<file path="src/rtl/bcd_countdown_timer.sv">
// ============================================================================
// Module   : bcd_countdown_timer
// Brief    : Cascaded BCD countdown timer with preset, pause and optional
//            auto-reload on expiry.
// Revision : 1.0
// ============================================================================
`default_nettype none

module bcd_countdown_timer #(
    parameter int               NDIG        = 2,
    parameter logic [4*NDIG-1:0] INIT       = {NDIG{4'h9}},
    parameter bit               AUTO_RELOAD = 1'b0
) (
    input  logic                clk,
    input  logic                rst,
    input  logic                tick,
    input  logic                load,
    input  logic [4*NDIG-1:0]   preset_in,
    input  logic                start,
    input  logic                pause,
    output logic [4*NDIG-1:0]   digits,
    output logic                running,
    output logic                expire,
    output logic                done
);

    localparam int WIDTH = 4 * NDIG;

    typedef enum logic [1:0] {
        ST_IDLE   = 2'd0,
        ST_RUN    = 2'd1,
        ST_PAUSED = 2'd2,
        ST_DONE   = 2'd3
    } state_t;

    state_t             r_state;
    state_t             w_state_next;
    logic [WIDTH-1:0]   r_count;
    logic [WIDTH-1:0]   w_count_next;
    logic [WIDTH-1:0]   r_preset;
    logic [WIDTH-1:0]   w_preset_next;
    logic               w_expire_next;
    logic               r_running;
    logic               r_expire;
    logic               r_done;

    logic [WIDTH-1:0]   w_sanitised;
    logic [WIDTH-1:0]   w_decrement;
    logic [NDIG:0]      w_borrow;
    logic               w_zero;

    // Borrow ripples up from digit 0; a borrow out of the top digit means
    // every digit was zero, which doubles as the expiry detector.
    assign w_borrow[0] = 1'b1;
    assign w_zero      = w_borrow[NDIG];

    for (genvar g = 0; g < NDIG; g++) begin : g_digit
        logic [3:0] w_cur;
        logic [3:0] w_pin;

        assign w_cur = r_count[4*g +: 4];
        assign w_pin = preset_in[4*g +: 4];

        assign w_sanitised[4*g +: 4] = (w_pin > 4'd9) ? 4'd9 : w_pin;
        assign w_decrement[4*g +: 4] = !w_borrow[g]     ? w_cur :
                                       (w_cur == 4'd0)  ? 4'd9  :
                                                          w_cur - 4'd1;
        assign w_borrow[g+1] = w_borrow[g] && (w_cur == 4'd0);
    end

    always_ff @(posedge clk) begin
        if (!rst) begin
            r_state   <= ST_IDLE;
            r_count   <= INIT;
            r_preset  <= INIT;
            r_running <= 1'b0;
            r_expire  <= 1'b0;
            r_done    <= 1'b0;
        end else begin
            r_state   <= w_state_next;
            r_count   <= w_count_next;
            r_preset  <= w_preset_next;
            r_running <= (w_state_next == ST_RUN);
            r_expire  <= w_expire_next;
            r_done    <= (w_state_next == ST_DONE);
        end
    end

    // Priority: load > pause > start > tick.
    always_comb begin
        w_state_next  = r_state;
        w_count_next  = r_count;
        w_preset_next = r_preset;
        w_expire_next = 1'b0;

        if (load) begin
            w_preset_next = w_sanitised;
            w_count_next  = w_sanitised;
            w_state_next  = ST_IDLE;
        end else begin
            case (r_state)
                ST_IDLE: begin
                    if (!pause && start) w_state_next = ST_RUN;
                end
                ST_RUN: begin
                    if (pause) begin
                        w_state_next = ST_PAUSED;
                    end else if (tick) begin
                        if (w_zero) begin
                            w_expire_next = 1'b1;
                            if (AUTO_RELOAD) w_count_next = r_preset;
                            else             w_state_next = ST_DONE;
                        end else begin
                            w_count_next = w_decrement;
                        end
                    end
                end
                ST_PAUSED: begin
                    if (!pause && start) w_state_next = ST_RUN;
                end
                ST_DONE: begin
                    if (!pause && start) begin
                        w_count_next = r_preset;
                        w_state_next = ST_RUN;
                    end
                end
                default: w_state_next = ST_IDLE;
            endcase
        end
    end

    assign digits  = r_count;
    assign running = r_running;
    assign expire  = r_expire;
    assign done    = r_done;

endmodule

`default_nettype wire
</file>
<file path="config.mk">
export PLATFORM = ihp-sg13g2
export DESIGN_NAME = bcd_countdown_timer
export DESIGN_NICKNAME = d
export VERILOG_FILES = /design/src/rtl/bcd_countdown_timer.sv
export SDC_FILE = /design/constraint.sdc
export NUM_CORES = 1
export LEC_CHECK = 0
export BUFFER_PORTS_ARGS = -buffer_cell sg13g2_buf_2
export CORE_MARGIN = 35
export CORE_UTILIZATION = 25
export CTS_CLUSTER_SIZE = 5
export DETAILED_ROUTE_END_ITERATION = 6
export PLACE_DENSITY = 0.48
export SKIP_LAST_GASP = 1
export SYNTH_ARGS = -nofsm -noshare
export SYNTH_HDL_FRONTEND = slang
export SYNTH_SLANG_ARGS = --single-unit
</file>
<file path="constraint.sdc">
create_clock -name clk -period 1.7 [get_ports clk]
set_clock_uncertainty 0.15 [all_clocks]
set_input_delay 0.085 -clock clk [delete_from_list [all_inputs] [get_ports clk]]
set_output_delay 0.085 -clock clk [all_outputs]
set_load 0.02 [all_outputs]
</file>
==> reports/results.ini, run 1 <==
[logic_synthesis]
yosysUniqueCellTypes = 31
synth_comb_area_leader = simple AND/OR/NAND/NOR gates
synth_commonest_cells = 21 x a21oi_1, 21 x dfrbpq_1, 21 x o21ai_1
syn_area_um2 = 2270
synth_mux_area_frac = 0.00801
synth_ff_type = dfrbpq_1
yosysSeqAreaShare = 0.454
netlist_instances = 154
ys_ff_latch = 21
yosys-top-cells-area = dfrbpq_1 45%, a21oi_1 8.4%, o21ai_1 8.4%
ys_warn_count = 1
synth_top_area_cell = dfrbpq_1
synth_top_cell_area_share = 0.454
synth_compound_area_frac = 0.203
yosys.area_share.simple = 0.274
syn_avg_cell_area_um2 = 14.7
synth_xor_xnor_area_share = 0

[status]
status = complete, no violations

[route]
vias = 1181
wirelength_um = 5250
dr.pass1.iters = 4
via_per_inst = 5.49
wl_metal3_um = 2660
wire_per_inst_um = 24.4
wl_metal2_um = 2550
metal4_length_um = 45
drt_iter0_drc = 58
drtAntennaViolNets = 0
drcViolationCount = 0

[floorplanning]
die_x_um = 165
die_area_um2 = 27300
io_pins = 25
rows = 24
tap_cells = 0
core_um2 = 8620
fp.dieH_um = 165
initial_core_util = 0.263

[power_and_ir_drop]
p_leak_uw = 0.369
p_comb_frac = 0.124
p_int_uw = 851
power.density_nw_per_um2 = 370
p_sw_uw = 206
ir_worst_vdd_mv = 2.33
pwr-share-clk = 0.221
p_sw_frac = 0.195
seq_power_share = 0.655

[global_route]
antenna_found_initial = 0
grt_pass1_wl_um = 8020
grt.total_usage = 0.0270
grt_max_degree = 9
overflow = 0
first_global_vias = 1264

[sta]
rsz0062_at_grt = false
hold_viol = 0
drv_slew = 0
worst_pin_slew_ns = 0.434
setup_viol = 0
drv_fanout = 0
max_freq_mhz = 683
tns_ns = 0
fin_crit_sh = 0.861
slew_headroom = 0.827
fin_hold_ws_ns = 0.00575
min_period_ns = 1.46

[clock_tree]
postCtsSetupBuffers = 0
clkTransAtPathRegs_ns = 0.04
clock-root-buffer = buf_4
ctsHoldBuffers = 10
cts_sinks = 21
clk_latency_ns = 0.19
cts_tree = built
ctsLongestPathBuffers = 2
cts.htree.levels = 2
ctsResizeCount = 0
cts_made_buffers = 5

[worst_setup_path]
cp-end-kind = flip-flop
required_ns = 1.63
worst_ep_arrival_time_ns = 1.40
path_class = reg -> reg
worstPathMaxFanout = 8
reg2reg_depth = 5
start_kind = flip-flop

[layout]
fill_cells = 591
nets = 228
seq_area_um2 = 1030
synthToLayoutAreaGrowth_pct = 26.2
layout-drive-gt1-share = 0.172
multi_input_area_um2 = 1100
diodes = 0
final_util = 0.332

[run]
cap_violations = 0

[worst_hold_path]
hold_path_class = in -> reg
hold_depth = 3

[placed_design]
routabilityCongestion = 0.494
port_buffers = 24
dp_hpwl_um = 4150

[stage by stage]
stage | total power, uW | worst slack (ns) | area (um^2) | instances
final | 1060 | 0.236 | 2860 | 215
after global routing | 1110 | 0.143 | 2860 | 215
after CTS | 1070 | 0.260 | 2860 | 215
after detailed placement | 819 | 0.272 | 2610 | 197
after global placement | 820 | 0.292 | 2610 | 197
after floorplan | 774 | 0.457 | 2410 | 174
[critical path: stages, from the launching register on]
cell	delay, ns
dfrbpq_1	0.27
or4_1	0.18
nor3_2	0.06
o21ai_1	0.37
nand4_1	0.18
a21o_1	0.15
[layer usage]
metal / track usage / part of all wire
Metal2: 0.0583 / 0.48
Metal3: 0.0502 / 0.51
Metal4: 0 / 0.0086
Metal5: 0 / 0
[cells in the final DEF (no fill, tap or decap), types with 2 or more instances in the layout]
| cell type | count |
|---|---|
| nand2_1 | 14 |
| nor3_1 | 2 |
| a221oi_1 | 2 |
| nand3b_1 | 5 |
| and2_1 | 6 |
| nor2_1 | 9 |
| nand2b_1 | 6 |
| buf_2 | 26 |
| buf_4 | 5 |
| tiehi | 21 |
| dlygate4sd3_1 | 10 |
| nor3_2 | 2 |
| dfrbpq_1 | 21 |
| nor2b_1 | 2 |
| o21ai_1 | 21 |
| a21oi_1 | 21 |
| and4_1 | 2 |
| nand4_1 | 4 |
| nand3_1 | 6 |
| buf_1 | 5 |
| a21o_1 | 3 |
| inv_1 | 12 |
[sequential cells by signal, indices dropped and copies added, names as in the netlist]
| name | cells |
|---|---|
| r_state | 2 |
| expire | 1 |
| r_preset | 8 |
| done | 1 |
| running | 1 |
| digits | 8 |
[power by group through the flow]
stage	Sequential (uW)	Combinational (uW)	Clock (uW)
after global placement	700	120	0
after CTS	692	132	248
after detailed placement	700	119	0
final	692	131	234
after floorplan	704	70.3	0
after global routing	693	147	267
[logic make-up after synthesis]
| kind of cell | count (synthesis) |
|---|---|
| mux | 1 |
| compound gates | 48 |
| flops | 21 |
| simple gates | 65 |
| other cells | 1 |
| buf+inv | 18 |
[final timing paths]
path | from | end | slack [ns]
max | digits[0] | digits[7] | 0.24
min | load | r_preset[2] | 0.006
max reg2reg | digits[0] | digits[7] | 0.24
min reg2reg | r_preset[4] | r_preset[4] | 0.15
[final cells by class]
| type | instances | share of cell area |
|---|---|---|
| Sequential cell | 21 | 0.360 |
| Multi-Input combinational cell | 114 | 0.384 |
| Clock buffer | 5 | 0.0254 |
| Timing Repair Buffer | 41 | 0.152 |
| Clock inverter | 3 | 0.00571 |
| Tie cell | 21 | 0.0533 |
| Inverter | 10 | 0.0197 |
Power figures use the tool's default switching activity.
==> run 2, diff against run 1 <==
--- a/config.mk
+++ b/config.mk
@@ -7,11 +7,13 @@
 export LEC_CHECK = 0
 export BUFFER_PORTS_ARGS = -buffer_cell sg13g2_buf_2
 export CORE_MARGIN = 35
-export CORE_UTILIZATION = 25
+export CORE_UTILIZATION = 35
 export CTS_CLUSTER_SIZE = 5
 export DETAILED_ROUTE_END_ITERATION = 6
-export PLACE_DENSITY = 0.48
+export PLACE_DENSITY = 0.61
+export REMOVE_ABC_BUFFERS = 1
 export SKIP_LAST_GASP = 1
 export SYNTH_ARGS = -nofsm -noshare
 export SYNTH_HDL_FRONTEND = slang
 export SYNTH_SLANG_ARGS = --single-unit
+export TNS_END_PERCENT = 100
==> reports/results.ini, run 2 (same netlist as run 1, synthesis figures left out) <==
[worst_setup_path]
required_ns = 1.61  ; -0.02 ns
r2r-start = digits[4]
path_class = reg -> reg
cp-end-kind = flip-flop
start_kind = flip-flop
worst_ep_arrival_time_ns = 1.39  ; about the same
critPathLaunch = digits[4]
worstPathMaxFanout = 6  ; -2

[global_route]
overflow = 0  ; unchanged
grt_max_degree = 9  ; unchanged
grt.total_usage = 0.0309  ; +0.00396
antenna_found_initial = 0  ; unchanged
first_global_vias = 1225  ; -3.1%
grt_pass1_wl_um = 7680  ; -4.3%

[clock_tree]
clkTransAtPathRegs_ns = 0.04  ; about the same
ctsLongestPathBuffers = 2  ; unchanged
postCtsSetupBuffers = 0  ; unchanged
cts_tree = built
ctsResizeCount = 0  ; unchanged
clock-root-buffer = buf_4
clk_latency_ns = 0.19  ; about the same
cts_sinks = 21  ; unchanged
cts.htree.levels = 2  ; unchanged
cts_made_buffers = 5  ; unchanged

[power_and_ir_drop]
power.density_nw_per_um2 = 368  ; -0.37%
p_leak_uw = 0.212  ; -42%
ir_worst_vdd_mv = 1.99  ; -15%

[layout]
diodes = 0  ; unchanged
synthToLayoutAreaGrowth_pct = 25.6
layout-drive-gt1-share = 0.163  ; -0.00930
nets = 228  ; unchanged
final_util = 0.470  ; +0.138
layout_commonest_cell = buf_2
layout_common_cells = 24 x buf_2, 21 x a21oi_1, 21 x o21ai_1, 21 x dfrbpq_1, 21 x tiehi

[floorplanning]
initial_core_util = 0.374  ; +0.111
die_area_um2 = 22600  ; -17%
core_um2 = 6060  ; -30%
die_x_um = 150  ; -8.9%
rows = 20  ; -17%
tap_cells = 0  ; unchanged
io_pins = 25  ; unchanged
fp.dieH_um = 150  ; -8.9%

[worst_hold_path]
holdCritStartpoint = tick
hold_path_class = in -> reg

[sta]
max_freq_mhz = 672  ; -1.6%
drv_fanout = 0  ; unchanged
tns_ns = 0  ; unchanged
drv_slew = 0  ; unchanged
setup_viol = 0  ; unchanged
slew_headroom = 0.830  ; +0.00244
hold_viol = 0  ; unchanged
rsz0062_at_grt = false
worst_pin_slew_ns = 0.427  ; -0.00612 ns
min_period_ns = 1.49  ; +0.0233 ns
fin_crit_sh = 0.875  ; +0.0137

[route]
drtAntennaViolNets = 0  ; unchanged
via_per_inst = 5.62  ; +2.4%
dr.pass1.iters = 4  ; unchanged
wirelength_um = 4950  ; -5.7%
wire_per_inst_um = 23.0  ; -5.7%
drt_iter0_drc = 41  ; -29%
drcViolationCount = 0  ; unchanged
vias = 1209  ; +2.4%

[placed_design]
port_buffers = 24  ; unchanged
dp_hpwl_um = 3900  ; -5.8%
routabilityCongestion = 0.501  ; +1.3%

[run]
cap_violations = 0  ; unchanged

[status]
status = complete, no violations

-- run 2: metal layers --
layer   vias up  wire [um]  global-route usage
Metal5        -          4                   0
Metal4        2        135                   0
Metal3       27       2180              0.0479
Metal2      527       2630              0.0792
Metal1      653          -                   -
-- run 2: path summary, 6_finish.rpt --
check / slack [ns] / to / cells after the start
min: 0.01 / expire / 3
max: 0.21 / digits[2] / 6
min reg2reg: 0.15 / r_preset[4] / 2
max reg2reg: 0.21 / digits[2] / 6
-- run 2: area by class of cell --
class	instances	area, um^2
clock buffer	5	72.6
clock inverter	3	16.3
fill	373	3210
inverter	10	56.2
multi-input combinational	114	1100
sequential	21	1030
tie	21	152
timing repair buffer	41	423
-- run 2: per-stage QoR --
| stage | total power [uW] | area (um^2) | hold WS, ns | setup WS [ns] | cells |
|---|---|---|---|---|---|
| 2_1_floorplan | 766 | 2340 | 0.000359 | 0.384 | 166 |
| 3_3_place_gp | 815 | 2610 | 0.134 | 0.219 | 198 |
| 3_5_place_dp | 816 | 2610 | 0.141 | 0.232 | 198 |
| 4_1_cts | 1060 | 2850 | 0.00587 | 0.209 | 215 |
| 5_1_grt | 1100 | 2850 | 0.00151 | 0.0989 | 215 |
| 6_report | 1050 | 2850 | 0.0140 | 0.213 | 215 |
-- run 2: where the power goes --
part / internal (uW) / switching (uW) / total, uW
registers: 677 / 15.0 / 692
clock network: 114 / 114 / 228
logic: 58.8 / 69.7 / 129
-- run 2: repair_timing --
item,4_1_cts,5_1_grt
endpoints found under the setup margin,0,0
hold endpoints to repair,10,0
hold buffers,9,0
-- run 2: critical path, cell delays in order (launching register included) --
cell	delay (ns)
dfrbpq_1	0.23
nor3_2	0.16
nand4_1	0.15
a221oi_1	0.29
buf_1	0.19
o21ai_1	0.09
a21oi_1	0.10
==> run 3, diff against run 2 <==
--- a/config.mk
+++ b/config.mk
@@ -10,6 +10,7 @@
 export CORE_UTILIZATION = 35
 export CTS_CLUSTER_SIZE = 5
 export DETAILED_ROUTE_END_ITERATION = 6
+export MAX_ROUTING_LAYER = Metal4
 export PLACE_DENSITY = 0.61
 export REMOVE_ABC_BUFFERS = 1
 export SKIP_LAST_GASP = 1
==> reports/results.ini, run 3 (same netlist as run 1, synthesis figures left out) <==
[clock_tree]
cts.htree.levels = 2  ; unchanged
postCtsSetupBuffers = 0  ; unchanged
cts_tree = built
ctsHoldBuffers = 9  ; unchanged
clk_latency_ns = 0.19  ; about the same
ctsLongestPathBuffers = 2  ; unchanged
ctsResizeCount = 0  ; unchanged
cts_sinks = 21  ; unchanged
cts_made_buffers = 5  ; unchanged
clock-root-buffer = buf_4
clkTransAtPathRegs_ns = 0.04  ; about the same

[sta]
tns_ns = 0  ; unchanged
worst_pin_slew_ns = 0.439  ; +0.0114 ns
drv_slew = 0  ; unchanged
fin_crit_sh = 0.871  ; -0.00327
hold_viol = 0  ; unchanged
rsz0062_at_grt = false
setup_viol = 0  ; unchanged
min_period_ns = 1.48  ; -0.00556 ns
slew_headroom = 0.825  ; -0.00453
max_freq_mhz = 675  ; +0.38%
drv_fanout = 0  ; unchanged
setup_ws_ns = 0.218  ; +0.00556 ns

[worst_setup_path]
worstPathMaxFanout = 6  ; unchanged
worst_ep_arrival_time_ns = 1.39  ; about the same
r2r_slack_ns = 0.22  ; about the same
required_ns = 1.61  ; about the same
path_class = reg -> reg
reg2reg_to = digits[2]
cp-end-kind = flip-flop
r2r-start = digits[4]
slowest_delay_ns = 0.29  ; about the same
reg2reg_depth = 6  ; unchanged
crit_chain = nor3_2, nand4_1, a221oi_1, buf_1, o21ai_1, a21oi_1
slowest_stage = a221oi_1
start_kind = flip-flop

[power_and_ir_drop]
p_int_uw = 850  ; about the same
p_leak_uw = 0.212  ; unchanged
p_sw_uw = 199  ; about the same
seq_power_share = 0.660  ; about the same
power.density_nw_per_um2 = 368  ; about the same
pwr-share-clk = 0.217  ; about the same
p_sw_frac = 0.189  ; about the same
ir_worst_vdd_mv = 1.99  ; about the same
p_comb_frac = 0.123  ; about the same

[route]
wirelength_um = 4960  ; +0.16%
vias = 1207  ; -0.17%
metal4_length_um = 131  ; -3.0%
wl_metal2_um = 2640  ; +0.46%
drtAntennaViolNets = 0  ; unchanged
wire_per_inst_um = 23.1  ; +0.16%
dr.pass1.iters = 4  ; unchanged
wl_metal3_um = 2190  ; +0.23%
via_per_inst = 5.61  ; -0.17%
drcViolationCount = 0  ; unchanged
drt_iter0_drc = 41  ; unchanged

[global_route]
grt_pass1_wl_um = 7680  ; unchanged
first_global_vias = 1235  ; +0.82%
metal3_usage = 0.0479  ; unchanged
overflow = 0  ; unchanged
grt.total_usage = 0.0428  ; +0.0118
grt_max_degree = 9  ; unchanged
antenna_found_initial = 0  ; unchanged
use_metal4 = 0  ; unchanged
top_usage_layer = Metal2
grt_use_metal2 = 0.0790  ; -0.000200

[worst_hold_path]
hold_depth = 3  ; unchanged
holdCritStartpoint = tick
hold_path_class = in -> reg
min_to = expire

[layout]
fill_cells = 373  ; unchanged
finalNonFillerCells = 215  ; unchanged
synthToLayoutAreaGrowth_pct = 25.6  ; unchanged
layout_commonest_cell = buf_2
diodes = 0  ; unchanged
layout_common_cells = 24 x buf_2, 21 x a21oi_1, 21 x o21ai_1, 21 x dfrbpq_1, 21 x tiehi
nets = 228  ; unchanged
layout-drive-gt1-share = 0.163  ; unchanged

[run]
cap_violations = 0  ; unchanged

[floorplanning]
die_area_um2 = 22600  ; unchanged
core_um2 = 6060  ; unchanged
initial_core_util = 0.374  ; unchanged
die_x_um = 150  ; unchanged
tap_cells = 0  ; unchanged
io_pins = 25  ; unchanged
fp.dieH_um = 150  ; unchanged
rows = 20  ; unchanged

[placed_design]
routabilityCongestion = 0.618  ; +24%
pre_cts_slack_ns = 0.232  ; unchanged
dp_hpwl_um = 3900  ; unchanged
port_buffers = 24  ; unchanged
placed_cells = 198  ; unchanged

[status]
status = complete, no violations

-- run 3: cell counts in the layout (fill, tap and decap cells not counted) --
Identical to the previous run, type by type.
-- run 3: area by class of cell --
cell class | instances | area [um^2] | area share
clock inverter | 3 | 16.3 | 0.00574
clock buffer | 5 | 72.6 | 0.0255
inverter | 10 | 56.2 | 0.0198
timing repair buffer | 41 | 423 | 0.149
multi-input combinational | 114 | 1100 | 0.386
tie | 21 | 152 | 0.0535
sequential | 21 | 1030 | 0.361
-- run 3: through the flow --
step            util  hold slack (ns)  power (uW)  instance area (um^2)
6_report       0.470           0.0170        1050                  2850
5_1_grt        0.470          0.00151        1100                  2850
4_1_cts        0.470          0.00587        1060                  2850
3_5_place_dp   0.431            0.141         816                  2610
3_3_place_gp   0.431            0.134         815                  2610
2_1_floorplan      -         0.000359         766                  2340
-- run 3: worst max-delay path by stage --
stage                     slack [ns]  depth (start not counted)   endpoint  startpoint
after CTS                       0.21                          6  digits[2]   digits[4]
after floorplan                 0.38                          5  digits[7]   digits[4]
after global placement          0.22                          6  digits[2]   digits[4]
after detailed placement        0.23                          6  digits[2]   digits[4]
final                           0.22                          6  digits[2]   digits[4]
after global routing            0.10                          6  digits[2]   digits[4]
-- run 3: layer usage --
metal	vias up	share of wire
Metal1	654	-
Metal2	527	0.53
Metal3	26	0.44
Metal4	0	0.026
Metal5	-	0
-- run 3: power by group through the flow --
stage	Combinational, uW	Clock, uW	Sequential [uW]
4_1_cts	128	239	692
6_report	129	227	692
3_3_place_gp	116	0	699
5_1_grt	143	258	694
2_1_floorplan	62.2	0	704
3_5_place_dp	116	0	700
-- run 3: critical path, delay by kind of cell (launching register included) --
kind	cells	cell delay, ns
AOI/OAI and AO/OA	3	0.48
and+or+nand+nor	2	0.31
DFF	1	0.23
buffers and inverters	1	0.19
